===== config.mk =====
export PLATFORM = ihp-sg13g2
export DESIGN_NAME = alu_byte_sequencer
export DESIGN_NICKNAME = d
export VERILOG_FILES = /design/src/rtl/alu_byte_sequencer_pkg.sv /design/src/rtl/alu_byte_sequencer.sv
export SDC_FILE = /design/constraint.sdc
export NUM_CORES = 1
export LEC_CHECK = 0
export ABC_AREA = 0
export BUFFER_PORTS_ARGS = -buffer_cell sg13g2_buf_2
export CAP_MARGIN = 40
export CORE_ASPECT_RATIO = 0.8
export CORE_UTILIZATION = 31
export DETAILED_ROUTE_END_ITERATION = 8
export PLACE_DENSITY_LB_ADDON = 0.08
export SETUP_SLACK_MARGIN = 0.05
export SYNTH_ARGS = -nofsm -noshare
export SYNTH_HDL_FRONTEND = slang
export SYNTH_SLANG_ARGS = --single-unit

===== constraint.sdc =====
create_clock -name clk -period 1.98 [get_ports clk]
set_clock_uncertainty 0.2 [all_clocks]
set_input_delay 0.396 -clock clk [delete_from_list [all_inputs] [get_ports clk]]
set_output_delay 0.396 -clock clk [all_outputs]
set_load 0.005 [all_outputs]

===== src/rtl/alu_byte_sequencer_pkg.sv =====
// Shared encodings for the byte-serial ALU sequencer and the 8-bit alu_module it drives.
// The opcode encoding is the one alu_module decodes.
package alu_byte_sequencer_pkg;

  typedef enum logic [1:0] {
    OP_PASS = 2'b00,
    OP_ADD  = 2'b01,
    OP_SUB  = 2'b10,
    OP_ZERO = 2'b11
  } alu_op_e;

  typedef enum logic [1:0] {
    S_IDLE = 2'b00,
    S_RUN  = 2'b01,
    S_DONE = 2'b10
  } seq_state_e;

  // Carry out of bit 7 recovered from the operand MSBs and the sum MSB.
  function automatic logic byte_carry(input logic a7, input logic b7, input logic y7);
    return (a7 & b7) | ((a7 | b7) & ~y7);
  endfunction

endpackage


===== src/rtl/alu_byte_sequencer.sv =====
// Streams one wide command through the external 8-bit ALU, LSB byte first, chaining carry,
// and returns the assembled result with carry-out and signed overflow on a valid/ready response.
module alu_byte_sequencer
  import alu_byte_sequencer_pkg::*;
#(
  parameter int NBYTES = 4
) (
  input  logic                  clk,
  input  logic                  rst,
  input  logic                  cmd_valid,
  output logic                  cmd_ready,
  input  logic [1:0]            cmd_op,
  input  logic [8*NBYTES-1:0]   cmd_a,
  input  logic [8*NBYTES-1:0]   cmd_b,
  input  logic                  cmd_cin,
  output logic [7:0]            alu_a,
  output logic [7:0]            alu_b,
  output logic                  alu_cy,
  output logic [1:0]            alu_op,
  input  logic [7:0]            alu_y,
  input  logic                  alu_st,
  output logic                  rsp_valid,
  input  logic                  rsp_ready,
  output logic [8*NBYTES-1:0]   rsp_y,
  output logic                  rsp_cout,
  output logic                  rsp_ovf
);

  localparam int W  = 8 * NBYTES;
  localparam int IW = (NBYTES > 1) ? $clog2(NBYTES) : 1;
  localparam logic [IW-1:0] LAST_IDX = IW'(NBYTES - 1);

  seq_state_e    state_q;
  alu_op_e       op_q;
  alu_op_e       cmd_op_e;
  logic [IW-1:0] idx_q;
  logic [IW+2:0] base;
  logic [W-1:0]  a_q, b_q, acc_q, acc_d, rsp_y_q;
  logic          carry_q, carry_d, ovf_run_q;
  logic          rsp_cout_q, rsp_ovf_q;
  logic          cmd_ready_q, rsp_valid_q;
  logic          op_is_arith;

  assign cmd_op_e    = alu_op_e'(cmd_op);
  assign op_is_arith = (op_q == OP_ADD) || (op_q == OP_SUB);
  assign base        = {idx_q, 3'b000};

  // SUB is run through the ALU as an add of the pre-inverted B with carry-in 1.
  always_comb begin
    alu_a  = '0;
    alu_b  = '0;
    alu_cy = 1'b0;
    alu_op = OP_PASS;
    if (state_q == S_RUN) begin
      alu_a  = a_q[base +: 8];
      alu_b  = b_q[base +: 8];
      alu_cy = carry_q;
      alu_op = op_is_arith ? OP_ADD : op_q;
    end
  end

  always_comb begin
    acc_d            = acc_q;
    acc_d[base +: 8] = alu_y;
    carry_d          = op_is_arith ? byte_carry(alu_a[7], alu_b[7], alu_y[7]) : 1'b0;
  end

  // DONE publishes the finished word one cycle after the last byte, then holds it for the handshake.
  always_ff @(posedge clk) begin
    // NOTE: all sequential state is updated with <= so every branch sees pre-edge values.
    if (rst) begin
      state_q     <= S_IDLE;
      op_q        <= OP_PASS;
      idx_q       <= '0;
      a_q         <= '0;
      b_q         <= '0;
      acc_q       <= '0;
      carry_q     <= 1'b0;
      ovf_run_q   <= 1'b0;
      rsp_y_q     <= '0;
      rsp_cout_q  <= 1'b0;
      rsp_ovf_q   <= 1'b0;
      cmd_ready_q <= 1'b1;
      rsp_valid_q <= 1'b0;
    end else begin
      case (state_q)
        S_IDLE: begin
          if (cmd_valid) begin
            op_q        <= cmd_op_e;
            a_q         <= cmd_a;
            b_q         <= (cmd_op_e == OP_SUB) ? ~cmd_b : cmd_b;
            carry_q     <= (cmd_op_e == OP_SUB) ? 1'b1 : ((cmd_op_e == OP_ADD) ? cmd_cin : 1'b0);
            idx_q       <= '0;
            cmd_ready_q <= 1'b0;
            state_q     <= S_RUN;
          end
        end
        S_RUN: begin
          acc_q   <= acc_d;
          carry_q <= carry_d;
          if (idx_q == LAST_IDX) begin
            ovf_run_q <= op_is_arith & alu_st;
            idx_q     <= '0;
            state_q   <= S_DONE;
          end else begin
            idx_q <= idx_q + IW'(1);
          end
        end
        S_DONE: begin
          if (!rsp_valid_q) begin
            rsp_y_q     <= acc_q;
            rsp_cout_q  <= carry_q;
            rsp_ovf_q   <= ovf_run_q;
            rsp_valid_q <= 1'b1;
          end else if (rsp_ready) begin
            rsp_valid_q <= 1'b0;
            cmd_ready_q <= 1'b1;
            state_q     <= S_IDLE;
          end
        end
        default: begin
          state_q     <= S_IDLE;
          cmd_ready_q <= 1'b1;
          rsp_valid_q <= 1'b0;
        end
      endcase
    end
  end

  assign cmd_ready = cmd_ready_q;
  assign rsp_valid = rsp_valid_q;
  assign rsp_y     = rsp_y_q;
  assign rsp_cout  = rsp_cout_q;
  assign rsp_ovf   = rsp_ovf_q;

endmodule


==> impl_results.md, run 1 <==
- Num CTS Buffers: 49
- Worst slew margin: 85.39%
- Synth area leader: dfrbpq_1
- Max-fanout violation count: 1
- First DRT Iteration DRCs: 130
- GRT Total Usage: 6.648%
- Seq/Total Area, Yosys: 54.53%
- Synth top cells by count: nand2_1 (190), dfrbpq_1 (140), a21oi_1 (104)
- Peak Freq: 550.5 MHz
- DRC Markers: 0
- Placeable Area: 39910 sq um
- Final period utilization: 91.74%
- Metal3 wire length: 12560 um
- CP delay by family, top: multiplexers
- Crit path depth: 4
- P_leak: 1531 nW
- Largest cells by area after synthesis: dfrbpq_1 (55%), nand2_1 (11%), a21oi_1 (7.5%)
- Status: finished, violations left
- Critical path type: reg2out
- Worst-path clk slew: 30 ps
- Clk sinks: 140
- Tmin final: 1816 ps
- DIE HEIGHT: 215.2 um
- Worst path max stage delay: 290 ps
- Slowest CP cell: mux4_1
- Die area: 55980 sq um
- Main synth FF type: dfrbpq_1
- Count leader, synth: nand2_1
- Final wirelength: 27310 um
- # Taps: 0
- GPL Wtd Cong: 0.5288
- Peak supply drop: 0.008860 V
- Initial antenna violation count: 0
- Total power divided by cell area: 478.2 nW/um^2
- Crit path cell chain: buf_8 > mux4_1 > and2_1 > buf_2
- Worst r2r path cells: 7
- RSZ-0062 raised after global routing: no
- Post-route ant nets: 0
- H-tree depth: 5
- Dpl ws: 315.5 ps
- Vias: 5606
- Gr ovfl total: 0
- Yosys cell types: 33
- Root buf cell: buf_8
- #FFs+latches synth: 140
- Cell Area, Synth: 12580 sq um
- Worst r2r dst: b_q[22]$_SDFFE_PP0P_
- Drt pass-1 iters: 4
- Synth top area share: 54.53%
- ANT cells: 0
- Setup crit start kind: flip-flop
- Syn avg cell area: 17.62 sq um
- Critical Path End: alu_b[7]
- R2R setup slack: 400 ps
- WL Metal4: 111 um
- Vias in the first global route: 6316
- Crit Path Max Fanout: 8
- Clock Latency Late Sink: 370 ps
- Vias per cell: 5.083
- Min setup slack post-route: 163.6 ps
- CTS tree: done
- Yosys Warn Count: 1
- Setup TNS: 0 ps
- Io pins: 135
- Fin nets: 1173
- Layout cell share with drive strength beyond 1: 18.50%
- Final setup fails: 0
- Hold Crit Class: in2reg
- Maximum number of pins on one net before global-route repair: 17
- Initial core utilization: 31.51%
- Max-cap check violation count: 0
- Crit path DAT: 1220 ps
- Buf/Inv on CP: 2
- Metal2 wire length: 14630 um
- HPWL after DPL: 21160 um
- Final hold vios: 0
- Failing checks: max-fanout violations
- Post-synthesis cell count: 714
- Area growth from synthesis to layout: 32.80%
- Req. time, crit path: 1380 ps
- Worst setup path startpoint: idx_q[0]$_SDFFE_PP0P_
- Die Span X: 260.2 um
- Row cnt: 47
- CTS max path bufs: 3
- Setup crit end kind: primary output
- R2r startpoint: state_q[1]$_SDFFE_PP0P_
- Least-Margin Pin Slew: 366.3 ps
- IO Port Bufs: 134
- Avg WL per Cell: 24.76 um
- First-pass GRT wire length: 42540 um
- Final Max Tran Viols: 0
- Util after Layout: 41.85%
repair_timing:
item / CTS / global route
pin swaps: 0 / 0
setup buffers: 2 / 0
endpoints found under the hold margin: 24 / 1
hold buffers: 24 / 1
endpoints found under the setup margin: 14 / 5
resized for setup: 3 / 2
through the flow:
stage,hold WS (ps),instances,power (mW),area [sq um]
2_1_floorplan,73.05,853,4.372,13590
3_3_place_gp,86.89,1015,4.528,14680
3_5_place_dp,88.51,1015,4.526,14680
4_1_cts,0.2002,1102,8.041,16680
5_1_grt,2.485,1103,8.250,16700
6_report,14.93,1103,7.987,16700
power by group:
part / internal (mW) / total (mW) / switching [mW]
registers: 3.98 / 4.03 / 0.0490
clock network: 2.41 / 3.46 / 1.05
logic: 0.246 / 0.501 / 0.255
total: 6.63 / 7.99 / 1.35
cell usage in the layout, fill, tap and decap left out, types with 2 or more instances in the layout:
master,count
nand2_1,190
tiehi,140
dfrbpq_1,138
buf_2,138
a21oi_1,104
buf_1,78
nor2_1,69
buf_8,36
xnor2_1,32
nor3_1,32
dlygate4sd3_1,25
nand2b_1,20
and2_1,17
inv_1,17
mux4_1,16
buf_16,16
o21ai_1,4
nand3_1,3
buf_4,3
and3_1,2
or2_1,2
nand2b_2,2
a22oi_1,2
nor3_2,2
a21o_1,2
a221oi_1,2
nand3b_1,2
dfrbpq_2,2
kinds of logic (layout without fill, tap and decap cells):
logic type      after synthesis  count (layout)  share of synthesized area (%)
simple gates                345             345                          21.61
flops                       140             140                          54.53
compound gates              115             115                          8.511
buf+inv                      64             314                          6.636
xor+xnor                     33              33                          3.808
mux                          16              16                          4.847
other cells                   1             140                        0.05770
worst min path at each step:
stage / depth (start not counted) / slack (ps) / startpoint / end
global placement: 2 / 90 / acc_q[26]$_SDFFE_PP0P_ / rsp_y[26]$_SDFFE_PP0P_
floorplan: 2 / 70 / ovf_run_q$_SDFFE_PP0P_ / ovf_run_q$_SDFFE_PP0P_
CTS: 3 / 0.2 / cmd_a[16] / a_q[16]$_SDFFE_PP0P_
global route: 3 / 2 / cmd_a[14] / a_q[14]$_SDFFE_PP0P_
detailed placement: 2 / 90 / rsp_y[3]$_SDFFE_PP0P_ / rsp_y[3]$_SDFFE_PP0P_
finish: 3 / 10 / cmd_a[16] / a_q[16]$_SDFFE_PP0P_
sequential cells by signal, summed over array words and instances, names as in the netlist, 2 cells and up:
signal	flops
a_q	32
acc_q	32
b_q	32
rsp_y	32
idx_q	2
op_q	2
state_q	2
final cells by class:
cell class	count	area, sq um
Clock inverter	12	65.32
Sequential cell	140	6862
Clock buffer	49	1504
Inverter	6	38.10
Tie cell	140	1016
Timing Repair Buffer	247	2341
Fill cell	2529	23210
Multi-Input combinational cell	509	4877
metal layers:
metal | vias to the layer above | track usage [%] | share of wire (%)
Metal1 | 3106 | - | -
Metal2 | 2470 | 15.84 | 54
Metal3 | 30 | 11.27 | 46
Metal4 | 0 | 0 | 0.41
Metal5 | - | 0 | 0
tightest hold or removal path: stages:
cell     delay [ps]
buf_2            60
nand2_1          40
a21oi_1          50
Power figures use the tool's default switching activity.
==> run 2, diff against run 1 <==
- PLACE_DENSITY: default -> 0.57
- PLACE_DENSITY_LB_ADDON: 0.08 -> default
==> run 2 against run 1 <==
Net effect: the flow still finishes with violations (max-fanout violations); sequential cell count did not move; first-iteration DRC count up 65%; critical path type unchanged; critical endpoint is now alu_a[7]; highest routed layer unchanged; setup slack worse by 19 ps; combinational power is 1% higher; sequential power barely moved.
==> impl_results.md, run 2 (same netlist as run 1, synthesis figures left out) <==
- Final setup fails: 0
- H-tree depth: 5
- RSZ-0062 raised after global routing: no
- Final cell count without fillers: 1104
- Setup crit start kind: flip-flop
- WHS: 20.44 ps
- Critical path type: reg2out
- Post-route ant nets: 0
- First-pass GRT wire length: 41160 um
- Placeable Area: 39910 sq um
- Area growth from synthesis to layout: 33.22%
- Initial core utilization: 31.51%
- Crit path DAT: 1240 ps
- Die Span X: 260.2 um
- DRC Markers: 0
- HPWL after DPL: 20200 um
- CTS max path bufs: 3
- Drt pass-1 iters: 4
- Clk sinks: 140
- # Taps: 0
- Peak Freq: 544.9 MHz
- Initial antenna violation count: 0
- Status: finished, violations left
- Max-cap check violation count: 0
- GPL Wtd Cong: 0.5190
- Least-Margin Pin Slew: 402.8 ps
- Final period utilization: 92.69%
- Vias per cell: 5.006
- Gr ovfl total: 0
- Clock Latency Late Sink: 370 ps
- First DRT Iteration DRCs: 214
- Final Max Tran Viols: 0
- Die area: 55980 sq um
- Hold Crit Class: in2reg
- Commonest non-fill, non-tap cell in the layout: nand2_1
- Metal2 wire length: 14320 um
- Metal3 wire length: 11690 um
- WL Metal4: 385 um
- Row cnt: 47
- Setup crit end kind: primary output
- Final hold vios: 0
- Commonest cells after routing, fill and taps aside: nand2_1 (190), tiehi (140), dfrbpq_1 (139), buf_2 (139), a21oi_1 (104)
- Placed cells: 1012
- Worst slew margin: 83.94%
- Worst-path clk slew: 20 ps
- Final wirelength: 26390 um
- ANT cells: 0
- Peak supply drop: 0.01815 V
- P_leak: 1535 nW
- Fin nets: 1174
- Max-fanout violation count: 1
- Vias in the first global route: 6058
- Vias: 5527
- Failing checks: max-fanout violations
- Io pins: 135
- Total power divided by cell area: 476.6 nW/um^2
- Root buf cell: buf_8
- Layout cell share with drive strength beyond 1: 18.48%
- IO Port Bufs: 134
- Num CTS Buffers: 49
- Setup TNS: 0 ps
- DIE HEIGHT: 215.2 um
- Maximum number of pins on one net before global-route repair: 17
- Crit Path Max Fanout: 8
- Tmin final: 1835 ps
- Avg WL per Cell: 23.90 um
- GRT Total Usage: 6.409%
- Req. time, crit path: 1380 ps
- CTS tree: done
run 2: cell count changes in the layout (fill, tap and decap cells not counted), sizes merged:
cell and delta:
dlygate4sd3 +5, buf -4
run 2: path summary, 6_finish.rpt:
check             slack, ps               startpoint  cells after the start                endpoint
hold / removal           20                cmd_a[31]                      3    a_q[31]$_SDFFE_PP0P_
setup / recovery        140    idx_q[1]$_SDFFE_PP0P_                      4                alu_a[7]
setup reg to reg        360  state_q[0]$_SDFFE_PP0P_                      8    a_q[26]$_SDFFE_PP0P_
hold reg to reg          90   acc_q[10]$_SDFFE_PP0P_                      2  rsp_y[10]$_SDFFE_PP0P_
run 2: cell type report:
type                    instances  area (sq um)
multi-input cells             509          4877
fillers                      2482         23150
repair buffers                248          2395
clock inverters                12         65.32
flip-flops and latches        140          6860
clock buffers                  49          1504
inverters                       6         38.10
tie cells                     140          1016
run 2: critical path: stages, from the launching register on:
cell	delay, ps
dfrbpq_1	280
buf_4	200
mux4_1	200
and2_1	110
buf_2	80
run 2: repair_timing:
action	in CTS	in global routing
gates cloned	0	0
setup buffers	0	1
endpoints found under the hold margin	29	1
hold buffers	29	1
endpoints found under the setup margin	14	16
gates resized for setup	2	4
run 2: stage by stage:
stage / instance area (sq um) / setup WS [ps] / total power, mW / util [%]
after floorplan: 13590 / 630.7 / 4.372 / -
after global placement: 14640 / 331.6 / 4.514 / 36.67
after detailed placement: 14640 / 302.0 / 4.517 / 36.69
after CTS: 16690 / 58.85 / 8.050 / 41.83
after global routing: 16760 / 59.67 / 8.268 / 41.98
final: 16760 / 144.8 / 7.986 / 41.98
run 2: power breakdown:
group / internal (mW) / total (mW) / switching (mW)
clock network: 2.41 / 3.46 / 1.05
registers: 3.98 / 4.02 / 0.0455
logic: 0.250 / 0.507 / 0.257
total: 6.64 / 7.99 / 1.35
run 2: routing by layer:
| metal | vias to the layer above | share of wire (%) | track usage (%) |
|---|---|---|---|
| Metal4 | 0 | 1.5 | 0 |
| Metal2 | 2369 | 54 | 15.96 |
| Metal5 | - | 0 | 0 |
| Metal1 | 3102 | - | - |
| Metal3 | 56 | 44 | 10.34 |
==> run 3, diff against run 2 <==
- clock period: 1.98 -> 2.2 ns (I/O delays scaled with it)
==> run 3 against run 2 <==
Net effect: the run still ends with max-fanout violations unresolved; sequential share of layout area rose by 1.4 points; non-clock buffer count down 33; setup slack gained 100 ps; combinational power down 17%; via count is 1.4% lower; first-iteration DRC count grew 4.2%.
==> impl_results.md, run 3 (same netlist as run 1, synthesis figures left out) <==
- Clock power share: 43.5%
- Hold buffers post-CTS: 0
- Area growth from synthesis to layout: 28.76%
- Num CTS Buffers: 49
- Combinational share of power: 5.9%
- Cell Int Power: 5.940 mW
- Hold Crit Class: in2reg
- Worst-path clk slew: 20 ps
- Max-cap check violation count: 0
- Final Max Tran Viols: 0
- Root buf cell: buf_8
- Total power divided by cell area: 441.1 nW/um^2
- P_leak: 1557 nW
- Clk sinks: 140
- First-pass GRT wire length: 40680 um
- Layout cell share with drive strength beyond 1: 18.58%
- DRC Markers: 0
- Initial core utilization: 31.51%
- Fin nets: 1141
- Slowest CP cell: dfrbpq_2
- Peak Freq: 512.3 MHz
- H-tree depth: 5
- Failing checks: max-fanout violations
- HPWL after DPL: 20630 um
- Final setup fails: 0
- # Taps: 0
- Commonest cells after routing, fill and taps aside: nand2_1 (190), tiehi (140), dfrbpq_1 (139)
- Worst slew margin: 82.49%
- Setup crit start kind: flip-flop
- Crit Path Max Fanout: 7
- Gr ovfl total: 0
- DIE HEIGHT: 215.2 um
- Setup crit end kind: primary output
- RSZ-0062 raised after global routing: no
- Placed cells: 1010
- Worst path max stage delay: 290 ps
- Final wirelength: 26340 um
- Final hold vios: 0
- Commonest non-fill, non-tap cell in the layout: nand2_1
- GRT Total Usage: 6.332%
- Die Span X: 260.2 um
- Least-Margin Pin Slew: 438.9 ps
- Peak supply drop: 0.009975 V
- Row cnt: 47
- Vias in the first global route: 6012
- Vias per cell: 5.086
- ANT cells: 0
- Drt pass-1 iters: 4
- Placeable Area: 39910 sq um
- Crit path DAT: 1310 ps
- Post-route cell area: 16200 sq um
- Buf/Inv on CP: 2
- Worst hold stages: 3
- Setup TNS: 0 ps
- Die area: 55980 sq um
- Sw frac: 16.84%
- Clock Latency Late Sink: 370 ps
- Avg WL per Cell: 24.59 um
- Io pins: 135
- Final cell count without fillers: 1071
- First DRT Iteration DRCs: 223
- CTS tree: done
- GPL Wtd Cong: 0.5209
- Initial antenna violation count: 0
- Worst r2r path cells: 7
- Net switching power: 1.203 mW
- Maximum number of pins on one net before global-route repair: 17
- Vias: 5447
- Crit path cell chain: buf_2 > mux4_1 > and2_1 > buf_2
- Critical path type: reg2out
- Post-route ant nets: 0
- CTS max path bufs: 3
- Crit path depth: 4
- Tmin final: 1952 ps
- Most used cell along the critical path: buf_2
- Req. time, crit path: 1560 ps
- Filler Cell Count: 2517
- CP delay by family, top: buffers and inverters
- Final period utilization: 88.73%
- Status: finished, violations left
- Max-fanout violation count: 1
- Placed instance area: 14620 sq um
- IO Port Bufs: 134
- Seq pwr share: 50.7%
==> run 3: cell types whose count changed in the layout (fill, tap and decap cells not counted), sizes merged <==
cell	change
dlygate4sd3	-30
buf	-3
==> run 3: layout make-up <==
cell class | count | area (sq um) | area share [%]
inverter | 6 | 38.10 | 0.2353
multi-input combinational | 509 | 4877 | 30.11
timing repair buffer | 215 | 1834 | 11.33
clock inverter | 12 | 65.32 | 0.4033
sequential | 140 | 6860 | 42.36
tie | 140 | 1016 | 6.274
clock buffer | 49 | 1504 | 9.288
==> run 3: worst paths after layout <==
kind	start	endpoint	slack, ps
hold / removal	cmd_a[30]	a_q[30]$_SDFFE_PP0P_	50
setup reg to reg	state_q[0]$_SDFFE_PP0P_	rsp_y[15]$_SDFFE_PP0P_	570
hold reg to reg	acc_q[20]$_SDFFE_PP0P_	rsp_y[20]$_SDFFE_PP0P_	80
setup / recovery	idx_q[0]$_SDFFE_PP0P_	alu_a[4]	250
==> run 3: repair_timing <==
action,CTS,global route
endpoints found under the setup margin,0,4
setup buffers,0,0
gates resized for setup,0,1
==> run 3: tightest hold or removal path: stages <==
cell and delay (ps):
buf_2 60, nand2_1 30, a21oi_1 40
==> run 3: stage by stage <==
stage                     power, mW  util, %  hold slack, ps  setup WS, ps
final                         7.144    40.58           45.11         248.0
after global routing          7.381    40.58           21.88         141.7
after CTS                     7.194    40.58           21.19         77.31
after detailed placement      4.067    36.64           86.88         463.3
after global placement        4.064    36.64           85.25         477.6
after floorplan               3.935        -           73.05         806.7
==> run 3: routing by layer <==
metal	vias up	share of wire (%)	wire (um)	global-route usage [%]
Metal1	3037	-	-	-
Metal2	2367	54	14150	15.40
Metal3	43	45	11900	10.50
Metal4	0	1.1	285	0
Metal5	-	0	0	0
==> run 3: power by group through the flow <==
stage,Clock [mW],Combinational [mW],Sequential (mW)
3_5_place_dp,0,0.419,3.65
5_1_grt,3.28,0.473,3.63
4_1_cts,3.15,0.422,3.62
2_1_floorplan,0,0.307,3.63
3_3_place_gp,0,0.418,3.65
6_report,3.11,0.419,3.62
